The PDK used here is ASAP7 with modified .lib files: the timing, capacitance and power values were changed, while the .lef, .gds and wire RC files are unchanged. All results below are for the modified .lib, and differ from what the original PDK gives.

### config.mk
export PLATFORM = asap7
export DESIGN_NAME = dmem_access_ctrl
export DESIGN_NICKNAME = d
export VERILOG_FILES = /design/src/rtl/dmem_access_ctrl.sv
export SDC_FILE = /design/constraint.sdc
export NUM_CORES = 1
export LEC_CHECK = 0
export BUFFER_PORTS_ARGS = -buffer_cell BUFx3_ASAP7_75t_R
export CORE_MARGIN = 1
export CORE_UTILIZATION = 48
export CORNER = TC
export CTS_CLUSTER_SIZE = 30
export DETAILED_ROUTE_END_ITERATION = 16
export PLACE_DENSITY = 0.8
export SLEW_MARGIN = 5
export SYNTH_ARGS = -nofsm -noshare
export SYNTH_HDL_FRONTEND = slang
export SYNTH_SLANG_ARGS = --single-unit
export TC_NLDM_LIB_FILES = /design/modified/asap7sc7p5t_AO_RVT_TT_nldm_211120.lib /design/modified/asap7sc7p5t_INVBUF_RVT_TT_nldm_220122.lib /design/modified/asap7sc7p5t_OA_RVT_TT_nldm_211120.lib /design/modified/asap7sc7p5t_SIMPLE_RVT_TT_nldm_211120.lib /design/modified/asap7sc7p5t_SEQ_RVT_TT_nldm_220123.lib
### constraint.sdc
# times in ps, capacitances in fF
create_clock -name clk -period 220 [get_ports clk]
set_input_delay 66 -clock clk [delete_from_list [all_inputs] [get_ports clk]]
set_output_delay 66 -clock clk [all_outputs]
set_load 1 [all_outputs]
### src/rtl/dmem_access_ctrl.sv
// Data-memory access sequencer: turns single load/store requests into registered,
// fixed-length read/write strobes and returns the loaded byte zero-extended to 16 bits.
module dmem_access_ctrl #(
    parameter int unsigned ADDR_W      = 8,
    parameter int unsigned WAIT_CYCLES = 2
) (
    input  logic              clk,
    input  logic              rst,
    input  logic              req,
    input  logic              we,
    input  logic [ADDR_W-1:0] addr,
    input  logic [15:0]       wdata,
    output logic              busy,
    output logic              done,
    output logic [15:0]       rdata,
    output logic [ADDR_W-1:0] mem_addr,
    output logic [7:0]        mem_wdata,
    output logic              mem_rd,
    output logic              mem_wr,
    input  logic [7:0]        mem_rdata
);

    // 0 behaves as 1; anything above the 4-bit counter range saturates at 15
    localparam int unsigned WAIT_EFF = (WAIT_CYCLES == 0) ? 1 :
                                       (WAIT_CYCLES > 15) ? 15 : WAIT_CYCLES;
    localparam int unsigned CNT_W    = 4;
    localparam logic [CNT_W-1:0] CNT_LOAD = CNT_W'(WAIT_EFF - 1);

    typedef enum logic [1:0] {
        ST_IDLE   = 2'd0,
        ST_ACCESS = 2'd1,
        ST_DONE   = 2'd2
    } state_t;

    state_t            state, state_nx;
    logic [CNT_W-1:0]  cnt, cnt_nx;
    logic              busy_nx, done_nx, rd_nx, wr_nx;
    logic [ADDR_W-1:0] addr_nx;
    logic [7:0]        wdata_nx;
    logic [15:0]       rdata_nx;

    // Only the low byte of wdata reaches the byte-wide memory
    logic unused_wdata_hi;
    assign unused_wdata_hi = ^wdata[15:8];

    // State and output registers; strobes leave the block straight from these flops
    always_ff @(posedge clk) begin
        if (rst) begin
            state     <= ST_IDLE;
            cnt       <= '0;
            busy      <= 1'b0;
            done      <= 1'b0;
            mem_rd    <= 1'b0;
            mem_wr    <= 1'b0;
            mem_addr  <= '0;
            mem_wdata <= 8'h00;
            rdata     <= 16'h0000;
        end else begin
            state     <= state_nx;
            cnt       <= cnt_nx;
            busy      <= busy_nx;
            done      <= done_nx;
            mem_rd    <= rd_nx;
            mem_wr    <= wr_nx;
            mem_addr  <= addr_nx;
            mem_wdata <= wdata_nx;
            rdata     <= rdata_nx;
        end
    end

    // Next-state and next-output logic; address/data/rdata hold unless updated
    always_comb begin
        state_nx = state;
        cnt_nx   = cnt;
        busy_nx  = busy;
        done_nx  = 1'b0;
        rd_nx    = mem_rd;
        wr_nx    = mem_wr;
        addr_nx  = mem_addr;
        wdata_nx = mem_wdata;
        rdata_nx = rdata;
        case (state)
            ST_IDLE: begin
                if (req) begin
                    addr_nx  = addr;
                    wdata_nx = wdata[7:0];
                    cnt_nx   = CNT_LOAD;
                    rd_nx    = ~we;
                    wr_nx    = we;
                    busy_nx  = 1'b1;
                    state_nx = ST_ACCESS;
                end
            end
            ST_ACCESS: begin
                if (cnt == '0) begin
                    if (mem_rd) begin
                        rdata_nx = {8'h00, mem_rdata};
                    end
                    rd_nx    = 1'b0;
                    wr_nx    = 1'b0;
                    done_nx  = 1'b1;
                    state_nx = ST_DONE;
                end else begin
                    cnt_nx = cnt - CNT_W'(1);
                end
            end
            ST_DONE: begin
                busy_nx  = 1'b0;
                state_nx = ST_IDLE;
            end
            default: begin
                busy_nx  = 1'b0;
                rd_nx    = 1'b0;
                wr_nx    = 1'b0;
                state_nx = ST_IDLE;
            end
        endcase
    end

endmodule

### asap7_excerpts/config.mk
# From asap7/config.mk (excerpt)
# A value set with ?= is a default, which the design's own settings replace.
export DONT_USE_CELLS          = *x1p*_ASAP7* *xp*_ASAP7*
export DONT_USE_CELLS          += SDF* ICG*
export IO_PLACER_H             ?= M4
export IO_PLACER_V             ?= M5
export MIN_ROUTING_LAYER       ?= M2
export MIN_CLK_ROUTING_LAYER   ?= M4
export MAX_ROUTING_LAYER       ?= M7
### asap7_excerpts/tech.lef
# From asap7/lef/asap7_tech_1x_201209.lef (excerpt)
LAYER M1
  TYPE ROUTING ;
  DIRECTION VERTICAL ;
  PITCH 0.036 ;
  WIDTH 0.018 ;
END M1
LAYER M2
  TYPE ROUTING ;
  DIRECTION HORIZONTAL ;
  WIDTH 0.018 ;
  PITCH 0.045 0.036 ;
END M2
LAYER M3
  TYPE ROUTING ;
  DIRECTION VERTICAL ;
  PITCH 0.036 ;
  WIDTH 0.018 ;
END M3
LAYER M4
  TYPE ROUTING ;
  DIRECTION HORIZONTAL ;
  PITCH 0.048 ;
  WIDTH 0.024 ;
END M4
LAYER M5
  TYPE ROUTING ;
  DIRECTION VERTICAL ;
  PITCH 0.048 ;
  WIDTH 0.024 ;
END M5
LAYER M6
  TYPE ROUTING ;
  DIRECTION HORIZONTAL ;
  PITCH 0.064 ;
  WIDTH 0.032 ;
END M6
LAYER M7
  TYPE ROUTING ;
  DIRECTION VERTICAL ;
  PITCH 0.064 ;
  WIDTH 0.032 ;
  TYPE ROUTING ;
  DIRECTION VERTICAL ;
END M7
# From asap7/lef/asap7sc7p5t_28_R_1x_220121a.lef (excerpt)
SITE asap7sc7p5t
  CLASS CORE ;
  SIZE 0.054 BY 0.270 ;
END asap7sc7p5t
### asap7_excerpts/setRC.tcl
# From asap7/setRC.tcl (excerpt)
# Resistance in kohm and capacitance in fF, per um of wire. Final timing uses extracted values instead.
set_layer_rc -layer M2 -resistance 4.62311E-02 -capacitance 1.84542E-01
set_layer_rc -layer M3 -resistance 3.63251E-02 -capacitance 1.53955E-01
set_layer_rc -layer M4 -resistance 2.03083E-02 -capacitance 1.89434E-01
set_layer_rc -layer M5 -resistance 1.93005E-02 -capacitance 1.71593E-01
set_layer_rc -layer M6 -resistance 1.18619E-02 -capacitance 1.76146E-01
set_layer_rc -layer M7 -resistance 1.25311E-02 -capacitance 1.47030E-01
set_wire_rc -signal -resistance 3.23151E-02 -capacitance 1.73323E-01
set_wire_rc -clock -resistance 5.13971E-02 -capacitance 1.44549E-01
### asap7_excerpts/modified/cells.lib
/* Modified .lib (not the original ASAP7 values) */
/* Excerpt of the modified library that the flow read. Cells: for some kinds of gate, the type with
   the most total area after synthesis of run 1. It also covers part of the worst setup path after
   synthesis of run 1. Delay tables are given for some arcs of that path, cut to the rows and
   columns near its slews and loads. Where several tables fit an arc's edges, the slowest sets its
   delay; tables that set no delay on this path are left out. Further tables are examples, with
   their first few index points only. Units and nominal conditions, the same in each file, are given
   once. Other cells, attributes and tables are omitted. */
/* /design/modified/asap7sc7p5t_AO_RVT_TT_nldm_211120.lib (modified) */
library (asap7sc7p5t_AO_RVT_TT_nldm_211120) {
  delay_model : table_lookup;
  capacitive_load_unit (1,ff);
  leakage_power_unit : "1pW";
  time_unit : "1ps";
  voltage_unit : "1V";
  nom_voltage : 0.7;
  lu_table_template (delay_template_7x7_x1) {
    variable_1 : input_net_transition;
    variable_2 : total_output_net_capacitance;
  }
  cell (AO21x1_ASAP7_75t_R) {
    area : 0.08748;
    leakage_power () {
      value : 59.4532;
    }
    pin (Y) {
      direction : output;
      function : "(A1 * A2) + (B)";
      max_capacitance : 46.08;
      timing () {
        related_pin : "A1";
        timing_sense : positive_unate;
        timing_type : combinational;
        cell_rise (delay_template_7x7_x1) {
          index_1 ("5, 10, 20");
          index_2 ("0.72, 1.44");
          values ( \
            "14.4725, 17.3131", \
            "15.4342, 18.2734", \
            "17.2006, 20.0428" \
          );
        }
      }
    }
    pin (A1) {
      direction : input;
      capacitance : 0.505983;
    }
    pin (A2) {
      direction : input;
      capacitance : 0.518718;
    }
    pin (B) {
      direction : input;
      capacitance : 0.519371;
    }
  }
}
/* /design/modified/asap7sc7p5t_INVBUF_RVT_TT_nldm_220122.lib (modified) */
library (asap7sc7p5t_INVBUF_RVT_TT_nldm_211120) {
  lu_table_template (delay_template_7x7_x1) {
    variable_1 : input_net_transition;
    variable_2 : total_output_net_capacitance;
  }
  cell (BUFx2_ASAP7_75t_R) {
    area : 0.0729;
    leakage_power () {
      value : 113.234;
    }
    pin (Y) {
      direction : output;
      function : "A";
      max_capacitance : 92.16;
    }
    pin (A) {
      direction : input;
      capacitance : 0.512908;
    }
  }
  cell (BUFx6f_ASAP7_75t_R) {
    area : 0.1458;
    pin (Y) {
      direction : output;
      function : "A";
      max_capacitance : 184.32;
      timing () {
        related_pin : "A";
        timing_sense : positive_unate;
        timing_type : combinational;
        cell_fall (delay_template_7x7_x1) {
          index_1 ("10, 20");
          index_2 ("5.76, 11.52");
          values ( \
            "12.3604, 14.6962", \
            "14.5569, 16.893" \
          );
        }
      }
    }
    pin (A) {
      direction : input;
      capacitance : 1.15476;
    }
  }
  cell (INVx1_ASAP7_75t_R) {
    area : 0.04374;
    leakage_power () {
      value : 31.2069;
    }
    pin (Y) {
      direction : output;
      function : "!A";
      max_capacitance : 46.08;
      timing () {
        related_pin : "A";
        timing_sense : negative_unate;
        timing_type : combinational;
        cell_rise (delay_template_7x7_x1) {
          index_1 ("5, 10, 20");
          index_2 ("0.72, 1.44, 2.88");
          values ( \
            "4.62779, 6.59364, 10.4356", \
            "5.82857, 7.78265, 11.5996", \
            "7.76744, 10.23, 14.1803" \
          );
        }
      }
    }
    pin (A) {
      direction : input;
      capacitance : 0.644725;
    }
  }
}
/* /design/modified/asap7sc7p5t_OA_RVT_TT_nldm_211120.lib (modified) */
library (asap7sc7p5t_OA_RVT_TT_nldm_211120) {
  lu_table_template (delay_template_7x7_x1) {
    variable_1 : input_net_transition;
    variable_2 : total_output_net_capacitance;
  }
  power_lut_template (power_template_7x7_x1) {
    variable_1 : input_transition_time;
    variable_2 : total_output_net_capacitance;
  }
  cell (OA211x2_ASAP7_75t_R) {
    area : 0.11664;
    leakage_power () {
      value : 79.223;
    }
    pin (Y) {
      direction : output;
      function : "(A1 * B * C) + (A2 * B * C)";
      max_capacitance : 92.16;
      timing () {
        related_pin : "B";
        timing_sense : positive_unate;
        timing_type : combinational;
        when : "(A1 * !A2 * C)";
        cell_rise (delay_template_7x7_x1) {
          index_1 ("5, 10, 20, 40");
          index_2 ("1.44, 2.88, 5.76");
          values ( \
            "27.9571, 32.2692, 39.4646", \
            "29.286, 33.5937, 40.793", \
            "31.7735, 36.0791, 43.2713", \
            "36.6862, 40.9125, 48.1457" \
          );
        }
      }
      internal_power () {
        related_pin : "C";
        when : "(!A1 * A2 * B)";
        rise_power (power_template_7x7_x1) {
          index_1 ("5, 10, 20");
          index_2 ("1.44, 2.88, 5.76");
          values ( \
            "0.22259, 0.229902, 0.239243", \
            "0.220259, 0.227735, 0.237718", \
            "0.218598, 0.225501, 0.234884" \
          );
        }
      }
    }
    pin (A1) {
      direction : input;
      capacitance : 0.556425;
    }
    pin (A2) {
      direction : input;
      capacitance : 0.589275;
    }
    pin (B) {
      direction : input;
      capacitance : 0.448946;
    }
    pin (C) {
      direction : input;
      capacitance : 0.461078;
    }
  }
}
/* /design/modified/asap7sc7p5t_SIMPLE_RVT_TT_nldm_211120.lib (modified) */
library (asap7sc7p5t_SIMPLE_RVT_TT_nldm_211120) {
  lu_table_template (delay_template_7x7_x1) {
    variable_1 : input_net_transition;
    variable_2 : total_output_net_capacitance;
  }
  power_lut_template (power_template_7x7_x1) {
    variable_1 : input_transition_time;
    variable_2 : total_output_net_capacitance;
  }
  cell (AND4x2_ASAP7_75t_R) {
    area : 0.11664;
    leakage_power () {
      value : 91.9042;
    }
    pin (Y) {
      direction : output;
      function : "(A * B * C * D)";
      max_capacitance : 92.16;
      timing () {
        related_pin : "A";
        timing_sense : positive_unate;
        timing_type : combinational;
        cell_rise (delay_template_7x7_x1) {
          index_1 ("5, 10");
          index_2 ("1.44, 2.88");
          values ( \
            "33.1088, 37.8541", \
            "34.1237, 38.9302" \
          );
        }
      }
    }
    pin (A) {
      direction : input;
      capacitance : 0.653512;
    }
    pin (B) {
      direction : input;
      capacitance : 0.606271;
    }
    pin (C) {
      direction : input;
      capacitance : 0.603551;
    }
    pin (D) {
      direction : input;
      capacitance : 0.622398;
    }
  }
  cell (NAND2x1_ASAP7_75t_R) {
    area : 0.08748;
    leakage_power () {
      value : 58.3907;
    }
    pin (Y) {
      direction : output;
      function : "(!A) + (!B)";
      max_capacitance : 46.08;
      timing () {
        related_pin : "B";
        timing_sense : negative_unate;
        timing_type : combinational;
        cell_rise (delay_template_7x7_x1) {
          index_1 ("5, 10, 20");
          index_2 ("0.72, 1.44");
          values ( \
            "9.59766, 13.0902", \
            "11.5847, 15.0122", \
            "15.1716, 19.1291" \
          );
        }
      }
    }
    pin (A) {
      direction : input;
      capacitance : 1.03969;
    }
    pin (B) {
      direction : input;
      capacitance : 1.03985;
    }
  }
  cell (OR2x2_ASAP7_75t_R) {
    area : 0.08748;
    leakage_power () {
      value : 72.0893;
    }
    pin (Y) {
      direction : output;
      function : "(A) + (B)";
      max_capacitance : 92.16;
      internal_power () {
        related_pin : "B";
        rise_power (power_template_7x7_x1) {
          index_1 ("5, 10");
          index_2 ("1.44, 2.88");
          values ( \
            "0.22087, 0.232133", \
            "0.215851, 0.227028" \
          );
        }
      }
    }
    pin (A) {
      direction : input;
      capacitance : 0.511784;
    }
    pin (B) {
      direction : input;
      capacitance : 0.525972;
    }
  }
  cell (OR5x1_ASAP7_75t_R) {
    area : 0.11664;
    pin (Y) {
      direction : output;
      function : "(A) + (B) + (C) + (D) + (E)";
      max_capacitance : 46.08;
      timing () {
        related_pin : "E";
        timing_sense : positive_unate;
        timing_type : combinational;
        cell_fall (delay_template_7x7_x1) {
          index_1 ("5, 10, 20");
          index_2 ("0.72, 1.44");
          values ( \
            "34.9797, 38.4891", \
            "35.8282, 39.3093", \
            "37.2794, 40.7645" \
          );
        }
      }
    }
    pin (A) {
      direction : input;
      capacitance : 0.521828;
    }
    pin (B) {
      direction : input;
      capacitance : 0.474364;
    }
    pin (C) {
      direction : input;
      capacitance : 0.472686;
    }
    pin (D) {
      direction : input;
      capacitance : 0.473322;
    }
    pin (E) {
      direction : input;
      capacitance : 0.511003;
    }
  }
  cell (TIELOx1_ASAP7_75t_R) {
    area : 0.04374;
    leakage_power () {
      value : 0.745015;
    }
    pin (L) {
      direction : output;
      function : "0";
    }
  }
}
/* /design/modified/asap7sc7p5t_SEQ_RVT_TT_nldm_220123.lib (modified) */
library (asap7sc7p5t_SEQ_RVT_TT_nldm_220123) {
  lu_table_template (delay_template_7x7) {
    variable_1 : input_net_transition;
    variable_2 : total_output_net_capacitance;
  }
  power_lut_template (passive_power_template_7x1) {
    variable_1 : input_transition_time;
  }
  cell (DFFHQNx1_ASAP7_75t_R) {
    area : 0.2916;
    leakage_power () {
      value : 124.058;
    }
    pin (QN) {
      direction : output;
      function : "IQN";
      max_capacitance : 46.08;
      timing () {
        related_pin : "CLK";
        timing_sense : non_unate;
        timing_type : rising_edge;
        cell_rise (delay_template_7x7) {
          index_1 ("5, 10");
          index_2 ("1.44, 2.88, 5.76, 11.52");
          values ( \
            "54.864, 63.2766, 77.3826, 102.435", \
            "56.6991, 65.1135, 79.2176, 104.271" \
          );
        }
      }
    }
    pin (CLK) {
      direction : input;
      capacitance : 0.469989;
      internal_power () {
        when : "(!D * !QN)";
        fall_power (passive_power_template_7x1) {
          index_1 ("5, 10");
          values ( \
            "0.682866, 0.678782" \
          );
        }
      }
    }
    pin (D) {
      direction : input;
      capacitance : 0.553234;
    }
    ff (IQN,IQNN) {
      clocked_on : "CLK";
      next_state : "!D";
    }
  }
}
# results with the modified .lib
# The excerpt's cells in the synthesized netlist of run 1
[synth_cells_by_type]
columns = ["cell", "count", "area_um2"]
rows = [
  ["DFFHQNx1", 34, 9.914],
  ["OA211x2", 25, 2.916],
  ["OR2x2", 18, 1.575],
  ["INVx1", 35, 1.531],
  ["BUFx2", 14, 1.021],
  ["NAND2x1", 11, 0.962],
  ["AO21x1", 6, 0.525],
  ["BUFx6f", 3, 0.437],
  ["AND4x2", 2, 0.233],
  ["OR5x1", 1, 0.117],
  ["TIELOx1", 1, 0.044],
  ["other types (9)", 21, 2.406],
  ["total", 171, 21.680],
]

# Worst setup path after synthesis of run 1, arc by arc
# Ideal clock, no wire load.
[synth_launch]
path_type = "register to register"
launch_clock_arrival_ps = 0.0
[synth_arcs]
columns = ["cell", "arc", "edge_in_out", "in_slew_ps", "load_fF", "cell_delay_ps", "out_arrival_ps"]
rows = [
  ["DFFHQNx1", "CLK->QN", "rise->rise", 0.0, 4.96, 71.6, 71.6],
  ["NAND3x2", "C->Y", "rise->fall", 57.4, 1.07, 17.1, 88.7],
  ["OR5x1", "E->Y", "fall->fall", 15.2, 1.15, 38.7, 127.4],
  ["BUFx6f", "A->Y", "fall->fall", 15.0, 8.49, 14.6, 141.9],
  ["BUFx12f", "A->Y", "fall->fall", 8.9, 6.79, 11.2, 153.2],
  ["NAND2x1", "B->Y", "fall->rise", 5.7, 0.45, 8.6, 161.8],
  ["OA211x2", "B->Y", "rise->rise", 18.0, 0.55, 28.6, 190.4],
]
[synth_capture]
t_arrival_ps = 190.4
t_required_ps = 198.6
setup_slack_ps = 8.3

# results with the modified .lib
==> metrics.txt, run 1 <==
# TYPE chip_impl_metric gauge
chip_impl_info{name="run_status",value="complete, no violations"} 1
chip_impl_info{name="worst_setup_path_start_kind",value="flop"} 1
chip_impl_metric{name="synthToLayoutAreaGrowth",unit="%"} 28.9
chip_impl_metric{name="tcrit_tclk_final",unit="%"} 93.9
chip_impl_metric{name="remaining_routing_drc_violations",unit=""} 0
chip_impl_info{name="hp-class",value="input pin to flop"} 1
chip_impl_metric{name="post_synth_inst_count",unit=""} 171
chip_impl_metric{name="first_global_vias",unit=""} 1523
chip_impl_metric{name="slew_viol_final",unit=""} 0
chip_impl_metric{name="worstPathMaxFanout",unit=""} 16
chip_impl_info{name="cell_chosen_for_the_clock_root",value="BUFx2_ASAP7_75t_R"} 1
chip_impl_metric{name="power_density",unit="nW/um^2"} 17200
chip_impl_metric{name="total_track_usage",unit="%"} 6.73
chip_impl_metric{name="drt-total-wl",unit="um"} 403
chip_impl_metric{name="m2_length",unit="um"} 167
chip_impl_metric{name="ys_ff_latch",unit=""} 34
chip_impl_metric{name="grt_pass1_wl",unit="um"} 660
chip_impl_metric{name="htreeDepth",unit=""} 2
chip_impl_metric{name="clk-insertion-delay-late",unit="ps"} 31
chip_impl_info{name="worst_path_dominant_cell_family",value="flip-flops"} 1
chip_impl_metric{name="finalWeightedCongestion",unit=""} 0.496
chip_impl_metric{name="fillCellCount",unit=""} 233
chip_impl_metric{name="cp_slowest_stage_delay",unit="ps"} 72
chip_impl_metric{name="synthDistinctLibCells",unit=""} 20
chip_impl_metric{name="maximum_number_of_pins_on_one_net_before_global_route_repair",unit=""} 22
chip_impl_metric{name="m3WireLength",unit="um"} 174
chip_impl_metric{name="die_width",unit="um"} 8.72
chip_impl_info{name="most_common_cell_after_layout_fill_and_taps_aside",value="BUFx3_ASAP7_75t_R"} 1
chip_impl_metric{name="fp.dieArea",unit="sq um"} 76.0
chip_impl_metric{name="holdBufCountCts",unit=""} 0
chip_impl_metric{name="finalClockSkew",unit="ps"} 3.11
chip_impl_metric{name="post_synthesis_sequential_area_ratio",unit="%"} 45.7
chip_impl_metric{name="syn_avg_cell_area",unit="sq um"} 0.127
chip_impl_metric{name="layout-drive-gt1-share",unit="%"} 52.6
chip_impl_info{name="cts_tree",value="built"} 1
chip_impl_metric{name="drt_iter0_drc",unit=""} 36
chip_impl_metric{name="total_power",unit="mW"} 0.481
chip_impl_metric{name="first_pass_iters",unit=""} 2
chip_impl_metric{name="count_of_endpoints_failing_hold_in_the_final_timing_report",unit=""} 0
chip_impl_metric{name="initial_utilization",unit="%"} 50.4
chip_impl_metric{name="clock_tree.buffer_depth",unit=""} 2
chip_impl_metric{name="io_port_bufs",unit=""} 55
chip_impl_metric{name="grt.m4_usage",unit="%"} 3.65
chip_impl_metric{name="cellLeakagePower",unit="nW"} 17.1
chip_impl_metric{name="finalSetupViolCount",unit=""} 0
chip_impl_metric{name="max_slew_margin",unit="%"} 84.1
chip_impl_metric{name="maxClockFrequency",unit="MHz"} 4840
chip_impl_metric{name="post_cts.repair.setup_buffers",unit=""} 0
chip_impl_metric{name="cts_bufs_inserted",unit=""} 5
chip_impl_metric{name="drt-vias-per-instance",unit=""} 5.70
chip_impl_metric{name="synth-warning-count",unit=""} 1
chip_impl_metric{name="vdd_ir_drop_max",unit="V"} 0.00407
chip_impl_info{name="crit_path_end_kind",value="flop"} 1
chip_impl_metric{name="async_reset_ff_share",unit="%"} 0
chip_impl_info{name="crit_type",value="flop to flop"} 1
chip_impl_metric{name="crit_buf_inv",unit=""} 1
chip_impl_metric{name="maxCapViolations",unit=""} 0
chip_impl_info{name="postSynth.topFlopCell",value="DFFHQNx1_ASAP7_75t_R"} 1
chip_impl_metric{name="worst_ep_required_time",unit="ps"} 239
chip_impl_metric{name="finalHoldWorstSlack",unit="ps"} 35.9
chip_impl_metric{name="die_y",unit="um"} 8.72
chip_impl_metric{name="fin_setup_tns",unit="ps"} 0
chip_impl_metric{name="netlist_area",unit="sq um"} 21.7
chip_impl_metric{name="fin_nets",unit=""} 267
chip_impl_metric{name="globalRouteOverflowTotal",unit=""} 0
chip_impl_metric{name="detailed_place_hpwl",unit="um"} 312
chip_impl_metric{name="wl_per_cell",unit="um"} 1.44
chip_impl_metric{name="antenna_violating_nets_post_route",unit=""} 0
chip_impl_metric{name="antenna_cells",unit=""} 0
chip_impl_info{name="cpMaxStageDelayCell",value="DFFHQNx1_ASAP7_75t_R"} 1
chip_impl_info{name="grt.busiest_layer",value="M2"} 1
chip_impl_metric{name="total_via_count_after_detailed_routing",unit=""} 1595
chip_impl_metric{name="grtUsagem2",unit="%"} 15.1
chip_impl_metric{name="top_level_ports",unit=""} 72
chip_impl_info{name="unrepaired_setup_endpoints_after_global_routing",value="false"} 1
chip_impl_info{name="cp_cell_sequence",value="NAND3x2, OR5x1, BUFx3, NAND2x1, OA211x2"} 1
chip_impl_info{name="most-common-layout-cells",value="65 x BUFx3_ASAP7_75t_R, 35 x INVx1_ASAP7_75t_R, 34 x DFFHQNx1_ASAP7_75t_R"} 1
chip_impl_metric{name="core-area",unit="sq um"} 43.0
chip_impl_metric{name="cts_num_sinks",unit=""} 34
chip_impl_metric{name="arr_time_crit_path",unit="ps"} 226
chip_impl_metric{name="placement_rows",unit=""} 24
chip_impl_metric{name="clkTransAtPathRegs",unit="ps"} 21
chip_impl_metric{name="m3_track_utilization_from_global_routing",unit="%"} 11.7
chip_impl_metric{name="detailroute.wirelength.m4",unit="um"} 42
chip_impl_metric{name="cts_repair_resize_count",unit=""} 0
chip_impl_metric{name="worst-slew-pin-transition",unit="ps"} 50.9
chip_impl_metric{name="finalCriticalPeriod",unit="ps"} 207
registers in the layout (all words and copies together) (netlist names):
| register | count |
|---|---|
| rdata | 8 |
| mem_rd | 1 |
| done | 1 |
| cnt | 4 |
| mem_wr | 1 |
| mem_wdata | 8 |
| busy | 1 |
| mem_addr | 8 |
| state | 2 |
logic make-up (layout without fill, tap and decap cells):
family	count (synthesis)	count (layout)	synth area share, %
AOI/OAI and AO/OA	35	35	18.0
buffers and inverters	55	109	15.8
DFF	34	34	45.7
other	1	8	0.202
and+or+nand+nor	46	46	20.2
worst paths after layout:
| kind | start | slack [ps] | depth (start not counted) | endpoint |
|---|---|---|---|---|
| worst max register to register | cnt[1] | 13 | 5 | rdata[4] |
| worst min-delay path | rst | 36 | 2 | mem_rd |
| worst max-delay path | cnt[1] | 13 | 5 | rdata[4] |
| worst min register to register | mem_wr | 64 | 2 | mem_wr |
cell type report:
| class | count | area [sq um] | area share [%] |
|---|---|---|---|
| flip-flops and latches | 34 | 9.91 | 35.5 |
| multi-input cells | 81 | 8.30 | 29.7 |
| repair buffers | 66 | 5.83 | 20.9 |
| inverters | 35 | 1.53 | 5.48 |
| well taps | 48 | 1.40 | 5.01 |
| clock buffers | 6 | 0.481 | 1.72 |
| tie cells | 8 | 0.350 | 1.25 |
| clock inverters | 2 | 0.146 | 0.522 |
per-layer routing:
metal | vias up | share of wire (%)
M1 | 651 | -
M2 | 814 | 41
M3 | 98 | 43
M4 | 32 | 10
M5 | 0 | 4.5
M6 | 0 | 0
M7 | - | 0
cell usage after synthesis, types with 2 or more instances:
library cell / count / area (sq um)
BUFx3_ASAP7_75t_R: 2 / 0.175
BUFx2_ASAP7_75t_R: 14 / 1.02
INVx1_ASAP7_75t_R: 35 / 1.53
AND4x2_ASAP7_75t_R: 2 / 0.233
DFFHQNx1_ASAP7_75t_R: 34 / 9.91
AND2x2_ASAP7_75t_R: 2 / 0.175
NAND2x1_ASAP7_75t_R: 11 / 0.962
AOI21x1_ASAP7_75t_R: 4 / 0.467
OR3x1_ASAP7_75t_R: 6 / 0.525
AND3x1_ASAP7_75t_R: 2 / 0.175
OA211x2_ASAP7_75t_R: 25 / 2.92
BUFx6f_ASAP7_75t_R: 3 / 0.437
OR2x2_ASAP7_75t_R: 18 / 1.57
AND5x1_ASAP7_75t_R: 2 / 0.233
AO21x1_ASAP7_75t_R: 6 / 0.525
where the power goes:
part	leakage [nW]	total, mW	switching [mW]	internal (mW)
Clock	0.490	0.121	0.0636	0.0574
Sequential	4.11	0.245	0.00622	0.239
Combinational	12.4	0.115	0.0374	0.0774
Total	17.1	0.481	0.107	0.373
metrics by stage:
step	util [%]	setup slack [ps]	cell area, sq um	cells
3_5_place_dp	63.5	11.9	27.3	272
6_report	64.9	13.3	27.9	280
4_1_cts	64.9	13.7	27.9	280
3_3_place_gp	63.5	13.0	27.3	272
2_1_floorplan	-	8.26	22.0	178
5_1_grt	64.9	8.15	27.9	280
Power figures use the tool's default switching activity.
==> inputs of run 2 (changes only) <==
SETUP_SLACK_MARGIN = 20.0   (was not set)
clock period = 260 ps   (was 220 ps; I/O delays follow)
# results with the modified .lib
==> metrics.txt, run 2 (same netlist as run 1, synthesis figures left out) <==
# TYPE chip_impl_metric gauge
chip_impl_metric{name="io_port_bufs",unit=""} 55
chip_impl_metric{name="cellLeakagePower",unit="nW"} 16.8
chip_impl_metric{name="worstPathMaxFanout",unit=""} 12
chip_impl_metric{name="maxClockFrequency",unit="MHz"} 4630
chip_impl_metric{name="area_occupied_by_multi_input_gates",unit="sq um"} 8.30
chip_impl_metric{name="initial_utilization",unit="%"} 50.4
chip_impl_info{name="hp-class",value="input pin to flop"} 1
chip_impl_metric{name="fin_setup_tns",unit="ps"} 0
chip_impl_metric{name="power.sequential.fraction",unit="%"} 51.3
chip_impl_metric{name="drt_iter0_drc",unit=""} 4
chip_impl_metric{name="first_pass_iters",unit=""} 2
chip_impl_metric{name="die_width",unit="um"} 8.72
chip_impl_metric{name="min_delay_path_depth",unit=""} 2
chip_impl_metric{name="cts_repair_resize_count",unit=""} 0
chip_impl_metric{name="max_slew_margin",unit="%"} 84.5
chip_impl_metric{name="wl_per_cell",unit="um"} 1.39
chip_impl_metric{name="clock_tree.buffer_depth",unit=""} 2
chip_impl_metric{name="pwr-share-comb",unit="%"} 23.7
chip_impl_metric{name="synthToLayoutAreaGrowth",unit="%"} 28.2
chip_impl_metric{name="cts_bufs_inserted",unit=""} 5
chip_impl_metric{name="finalSetupViolCount",unit=""} 0
chip_impl_metric{name="top_level_ports",unit=""} 72
chip_impl_info{name="worst_setup_path_start_kind",value="flop"} 1
chip_impl_metric{name="non_filler_cells_in_the_finished_layout",unit=""} 279
chip_impl_metric{name="tcrit_tclk_final",unit="%"} 83.1
chip_impl_info{name="layout_top_registers",value="mem_addr x8, mem_wdata x8, rdata x8"} 1
chip_impl_metric{name="slew_viol_final",unit=""} 0
chip_impl_info{name="most_common_cell_after_layout_fill_and_taps_aside",value="BUFx3_ASAP7_75t_R"} 1
chip_impl_info{name="worstHoldEndpoint",value="cnt[2]"} 1
chip_impl_metric{name="fin_nets",unit=""} 266
chip_impl_metric{name="drt-vias-per-instance",unit=""} 5.56
chip_impl_info{name="r2r-end",value="mem_wdata[5]"} 1
chip_impl_info{name="crit_path_end_kind",value="flop"} 1
chip_impl_metric{name="arr_time_crit_path",unit="ps"} 242
chip_impl_metric{name="register_area",unit="sq um"} 9.91
chip_impl_info{name="unrepaired_setup_endpoints_after_global_routing",value="false"} 1
chip_impl_info{name="run_status",value="complete, no violations"} 1
chip_impl_info{name="worst_hold_startpoint",value="rst"} 1
chip_impl_metric{name="vdd_ir_drop_max",unit="V"} 0.00329
chip_impl_metric{name="swShare",unit="%"} 21.2
chip_impl_metric{name="clk-insertion-delay-late",unit="ps"} 30
chip_impl_metric{name="worst-slew-pin-transition",unit="ps"} 49.6
chip_impl_info{name="cell_chosen_for_the_clock_root",value="BUFx2_ASAP7_75t_R"} 1
chip_impl_metric{name="grt_pass1_wl",unit="um"} 648
chip_impl_metric{name="power_density",unit="nW/um^2"} 14500
chip_impl_metric{name="holdBufCountCts",unit=""} 0
chip_impl_metric{name="maximum_number_of_pins_on_one_net_before_global_route_repair",unit=""} 17
chip_impl_metric{name="power_switching",unit="mW"} 0.0854
chip_impl_metric{name="remaining_routing_drc_violations",unit=""} 0
chip_impl_metric{name="htreeDepth",unit=""} 2
chip_impl_info{name="cts_tree",value="built"} 1
chip_impl_metric{name="regToRegSetupSlack",unit="ps"} 44
chip_impl_metric{name="antenna_violating_nets_post_route",unit=""} 0
chip_impl_metric{name="total_via_count_after_detailed_routing",unit=""} 1550
chip_impl_info{name="most-common-layout-cells",value="65 x BUFx3_ASAP7_75t_R, 35 x INVx1_ASAP7_75t_R, 34 x DFFHQNx1_ASAP7_75t_R"} 1
chip_impl_metric{name="fillCellCount",unit=""} 241
chip_impl_metric{name="total_track_usage",unit="%"} 6.67
chip_impl_metric{name="finalWeightedCongestion",unit=""} 0.501
chip_impl_metric{name="placement_rows",unit=""} 24
chip_impl_metric{name="timing.reg2reg.worst_path_depth",unit=""} 5
chip_impl_metric{name="post_cts.repair.setup_buffers",unit=""} 0
chip_impl_metric{name="dp.cells",unit=""} 271
chip_impl_metric{name="finalClockSkew",unit="ps"} 2.93
chip_impl_metric{name="share_of_total_power_in_the_clock_network",unit="%"} 25.1
chip_impl_metric{name="maxCapViolations",unit=""} 0
chip_impl_metric{name="die_y",unit="um"} 8.72
chip_impl_info{name="crit_type",value="flop to flop"} 1
chip_impl_metric{name="first_global_vias",unit=""} 1536
chip_impl_metric{name="core-area",unit="sq um"} 43.0
chip_impl_metric{name="detailed_place_hpwl",unit="um"} 304
chip_impl_metric{name="drt-total-wl",unit="um"} 388
chip_impl_metric{name="worst_ep_required_time",unit="ps"} 285
chip_impl_metric{name="power_report.internal_total",unit="mW"} 0.318
chip_impl_metric{name="antenna_cells",unit=""} 0
chip_impl_metric{name="fp.dieArea",unit="sq um"} 76.0
chip_impl_metric{name="clkTransAtPathRegs",unit="ps"} 19
chip_impl_metric{name="layout-drive-gt1-share",unit="%"} 52.4
chip_impl_metric{name="count_of_endpoints_failing_hold_in_the_final_timing_report",unit=""} 0
chip_impl_info{name="timing.rr.start",value="state[0]"} 1
chip_impl_metric{name="cts_num_sinks",unit=""} 34
chip_impl_metric{name="finalCriticalPeriod",unit="ps"} 216
chip_impl_metric{name="globalRouteOverflowTotal",unit=""} 0
run 2: area by class of cell:
class	count	area share, %
flip-flops and latches	34	35.7
multi-input cells	81	29.9
repair buffers	65	20.5
inverters	35	5.51
well taps	48	5.04
clock buffers	7	1.99
tie cells	8	1.26
clock inverters	1	0.210
run 2: metrics by stage:
stage	setup WS (ps)	hold WS (ps)	total power [mW]	cell area (sq um)	utilization, %
after global routing	36.6	47.2	0.414	27.8	64.6
after CTS	45.1	48.8	0.406	27.8	64.6
after floorplan	48.3	61.4	0.275	22.0	-
after global placement	47.7	64.2	0.309	27.2	63.1
after detailed placement	47.9	63.8	0.309	27.2	63.1
final	43.8	49.7	0.404	27.8	64.6
run 2: metal layers:
layer  up-vias  GRT usage [%]  wire (um)
M7           -              0          0
M6           0              0          0
M5           0           2.92         20
M4          34           3.59         45
M3         102           11.7        164
M2         765           14.7        158
M1         649              -          -
run 2: critical path: stages, from the launching register on:
cell                  delay (ps)
DFFHQNx1_ASAP7_75t_R          73
INVx1_ASAP7_75t_R             20
OR3x1_ASAP7_75t_R             40
BUFx3_ASAP7_75t_R             21
OR2x2_ASAP7_75t_R             19
OA211x2_ASAP7_75t_R           35
run 2: worst max path at each step:
stage,slack (ps),startpoint,endpoint
after floorplan,48,cnt[2],rdata[6]
after global routing,37,state[0],mem_addr[7]
after CTS,45,state[0],mem_addr[7]
final,44,state[0],mem_wdata[5]
after detailed placement,48,req,mem_addr[7]
after global placement,48,req,mem_wdata[6]
run 2: power by group through the flow:
stage / Combinational (mW) / Clock (mW) / Sequential, mW
2_1_floorplan: 0.0616 / 0 / 0.213
3_3_place_gp: 0.0955 / 0 / 0.213
3_5_place_dp: 0.0957 / 0 / 0.214
4_1_cts: 0.0961 / 0.103 / 0.207
5_1_grt: 0.0995 / 0.108 / 0.207
6_report: 0.0956 / 0.101 / 0.207
==> inputs of run 3 (changes only) <==
CORE_UTILIZATION = 44   (was 48)
PLACE_DENSITY = 0.77   (was 0.8)
clock period = 191 ps   (was 260 ps; I/O delays follow)
# results with the modified .lib
==> metrics.txt, run 3 (same netlist as run 1, synthesis figures left out) <==
# TYPE chip_impl_metric gauge
chip_impl_info{name="crit_path_most_repeated_cell",value="BUFx6f_ASAP7_75t_R"} 1
chip_impl_metric{name="cellLeakagePower",unit="nW"} 23.7
chip_impl_info{name="hp-class",value="input pin to flop"} 1
chip_impl_info{name="unrepaired_setup_endpoints_after_global_routing",value="true"} 1
chip_impl_metric{name="clock_tree.buffer_depth",unit=""} 2
chip_impl_metric{name="post-route-worst-setup-slack",unit="ps"} -2.21
chip_impl_metric{name="final_util",unit="%"} 68.3
chip_impl_metric{name="power_density",unit="nW/um^2"} 18300
chip_impl_metric{name="tcrit_tclk_final",unit="%"} 101
chip_impl_metric{name="worstPathMaxFanout",unit=""} 7
chip_impl_metric{name="first_global_vias",unit=""} 1673
chip_impl_metric{name="fin_nets",unit=""} 301
chip_impl_info{name="worst_setup_path_start_kind",value="flop"} 1
chip_impl_metric{name="arr_time_crit_path",unit="ps"} 212
chip_impl_metric{name="grt_pass1_wl",unit="um"} 665
chip_impl_metric{name="finalClockSkew",unit="ps"} 2.51
chip_impl_metric{name="cp_slowest_stage_delay",unit="ps"} 54
chip_impl_metric{name="drt-vias-per-instance",unit=""} 5.43
chip_impl_info{name="most_common_cell_after_layout_fill_and_taps_aside",value="BUFx3_ASAP7_75t_R"} 1
chip_impl_metric{name="total_track_usage",unit="%"} 6.58
chip_impl_metric{name="max_slew_margin",unit="%"} 87.7
chip_impl_metric{name="die_y",unit="um"} 9.02
chip_impl_info{name="crit_path_end_kind",value="flop"} 1
chip_impl_metric{name="initial_utilization",unit="%"} 46.1
chip_impl_metric{name="grt.m4_usage",unit="%"} 3.59
chip_impl_metric{name="first_pass_iters",unit=""} 2
chip_impl_metric{name="clk-insertion-delay-late",unit="ps"} 30
chip_impl_metric{name="clkTransAtPathRegs",unit="ps"} 19
chip_impl_metric{name="finalSetupViolCount",unit=""} 4
chip_impl_metric{name="remaining_routing_drc_violations",unit=""} 0
chip_impl_info{name="crit_type",value="flop to flop"} 1
chip_impl_info{name="most-common-layout-cells",value="91 x BUFx3_ASAP7_75t_R, 34 x DFFHQNx1_ASAP7_75t_R, 31 x INVx1_ASAP7_75t_R"} 1
chip_impl_metric{name="vdd_ir_drop_max",unit="V"} 0.00369
chip_impl_metric{name="maxCapViolations",unit=""} 0
chip_impl_info{name="cpMaxStageDelayCell",value="DFFHQNx1_ASAP7_75t_R"} 1
chip_impl_info{name="cell_chosen_for_the_clock_root",value="BUFx2_ASAP7_75t_R"} 1
chip_impl_info{name="cp-endpoint",value="rdata[1]"} 1
chip_impl_metric{name="layout-drive-gt1-share",unit="%"} 64.3
chip_impl_info{name="cp_cell_sequence",value="BUFx3, NAND3x2, OR5x1, BUFx6f, BUFx6f, NAND2x2, OA211x2"} 1
chip_impl_metric{name="maximum_number_of_pins_on_one_net_before_global_route_repair",unit=""} 16
chip_impl_metric{name="m2_length",unit="um"} 166
chip_impl_metric{name="detailroute.wirelength.m4",unit="um"} 50
chip_impl_metric{name="m3_track_utilization_from_global_routing",unit="%"} 11.3
chip_impl_metric{name="grtUsagem2",unit="%"} 13.6
chip_impl_metric{name="placement_rows",unit=""} 25
chip_impl_metric{name="wl_per_cell",unit="um"} 1.37
chip_impl_info{name="run_status",value="complete, but fails checks"} 1
chip_impl_metric{name="antenna_violating_nets_post_route",unit=""} 0
chip_impl_metric{name="finalCriticalPeriod",unit="ps"} 193
chip_impl_info{name="timing.rr.start",value="cnt[0]"} 1
chip_impl_metric{name="io_port_bufs",unit=""} 55
chip_impl_metric{name="fp.dieArea",unit="sq um"} 81.3
chip_impl_metric{name="top_level_ports",unit=""} 72
chip_impl_metric{name="core-area",unit="sq um"} 47.0
chip_impl_info{name="cts_tree",value="built"} 1
chip_impl_metric{name="globalRouteOverflowTotal",unit=""} 0
chip_impl_metric{name="worst_ep_required_time",unit="ps"} 209
chip_impl_metric{name="synthToLayoutAreaGrowth",unit="%"} 48.1
chip_impl_metric{name="timing.reg2reg.worst_path_depth",unit=""} 7
chip_impl_metric{name="drt-total-wl",unit="um"} 432
chip_impl_info{name="violations",value="negative setup slack"} 1
chip_impl_metric{name="regToRegSetupSlack",unit="ps"} -2
chip_impl_metric{name="design_area",unit="sq um"} 32.1
chip_impl_info{name="grt.busiest_layer",value="M2"} 1
chip_impl_info{name="crit_start",value="cnt[0]"} 1
chip_impl_metric{name="htreeDepth",unit=""} 2
chip_impl_info{name="worst_path_dominant_cell_family",value="simple AND/OR/NAND/NOR gates"} 1
chip_impl_metric{name="drt_iter0_drc",unit=""} 11
chip_impl_metric{name="m3WireLength",unit="um"} 189
chip_impl_metric{name="count_of_endpoints_failing_hold_in_the_final_timing_report",unit=""} 0
chip_impl_metric{name="detailed_place_hpwl",unit="um"} 299
chip_impl_info{name="r2r-end",value="rdata[1]"} 1
chip_impl_metric{name="finalWeightedCongestion",unit=""} 0.489
chip_impl_metric{name="holdBufCountCts",unit=""} 0
chip_impl_metric{name="maxClockFrequency",unit="MHz"} 5180
chip_impl_metric{name="total_via_count_after_detailed_routing",unit=""} 1716
chip_impl_metric{name="placed_area",unit="sq um"} 28.3
chip_impl_metric{name="die_width",unit="um"} 9.02
chip_impl_metric{name="cts_bufs_inserted",unit=""} 5
chip_impl_metric{name="antenna_cells",unit=""} 0
chip_impl_metric{name="crit_cells",unit=""} 7
chip_impl_metric{name="cts_num_sinks",unit=""} 34
chip_impl_info{name="layout_top_registers",value="mem_addr x8, mem_wdata x8, rdata x8"} 1
chip_impl_metric{name="slew_viol_final",unit=""} 0
chip_impl_metric{name="crit_buf_inv",unit=""} 3
chip_impl_metric{name="worst-slew-pin-transition",unit="ps"} 39.5
==> run 3: cell types whose count changed in the layout (fill, tap and decap cells not counted), sizes merged <==
| cell | delta |
|---|---|
| BUF | +35 |
==> run 3: through the flow <==
step                setup TNS (ps)  std cells  hold slack, ps  power [mW]  worst slack (ps)
global placement             -10.2        282            64.1       0.433             -2.04
finish                       -3.96        316            28.1       0.587             -2.21
CTS                              0        299            27.7       0.580             0.790
detailed placement           -13.2        282            64.1       0.433             -2.41
global route                 -42.3        316            26.7       0.601             -6.80
floorplan                     -145        178            61.4       0.378             -20.5
==> run 3: worst min-delay path by stage <==
stage	start	depth (start not counted)	slack [ps]	end
finish	rst	2	28	mem_wr
global route	rst	2	27	mem_wr
CTS	rst	2	28	mem_rd
detailed placement	mem_wr	2	64	mem_wr
global placement	mem_wr	2	64	mem_wr
floorplan	mem_wr	2	61	mem_wr
==> run 3: worst reg2reg max path: cells and delay by family (launching register included) <==
family,cells,stage delay (ps)
AO/OA/AOI/OAI,1,29
flip-flops,1,54
buffers and inverters,3,40
AND/OR/NAND/NOR,3,58
==> run 3: per-layer routing <==
metal | vias up | share of wire, %
M1 | 719 | -
M2 | 863 | 38
M3 | 102 | 44
M4 | 32 | 12
M5 | 0 | 5.8
M6 | 0 | 0
M7 | - | 0
==> run 3: layout make-up <==
class	instances	area [sq um]
Sequential cell	34	9.91
Inverter	35	1.59
Tap cell	50	1.46
Tie cell	8	0.350
Multi-Input combinational cell	81	8.91
Fill cell	249	14.9
Clock inverter	1	0.0583
Timing Repair Buffer	100	9.27
Clock buffer	7	0.554
==> run 3: timing repair <==
item / 4_1_cts / 5_1_grt
pin swaps: 7 / 10
resized for setup: 6 / 10
endpoints found under the setup margin: 33 / 39
setup buffers: 9 / 17
==> run 3: power by group <==
| part | total (mW) | switching (mW) | internal [mW] |
|---|---|---|---|
| combinational | 0.167 | 0.0505 | 0.117 |
| sequential | 0.280 | 0.00480 | 0.275 |
| clock | 0.139 | 0.0684 | 0.0711 |
| total | 0.587 | 0.124 | 0.463 |
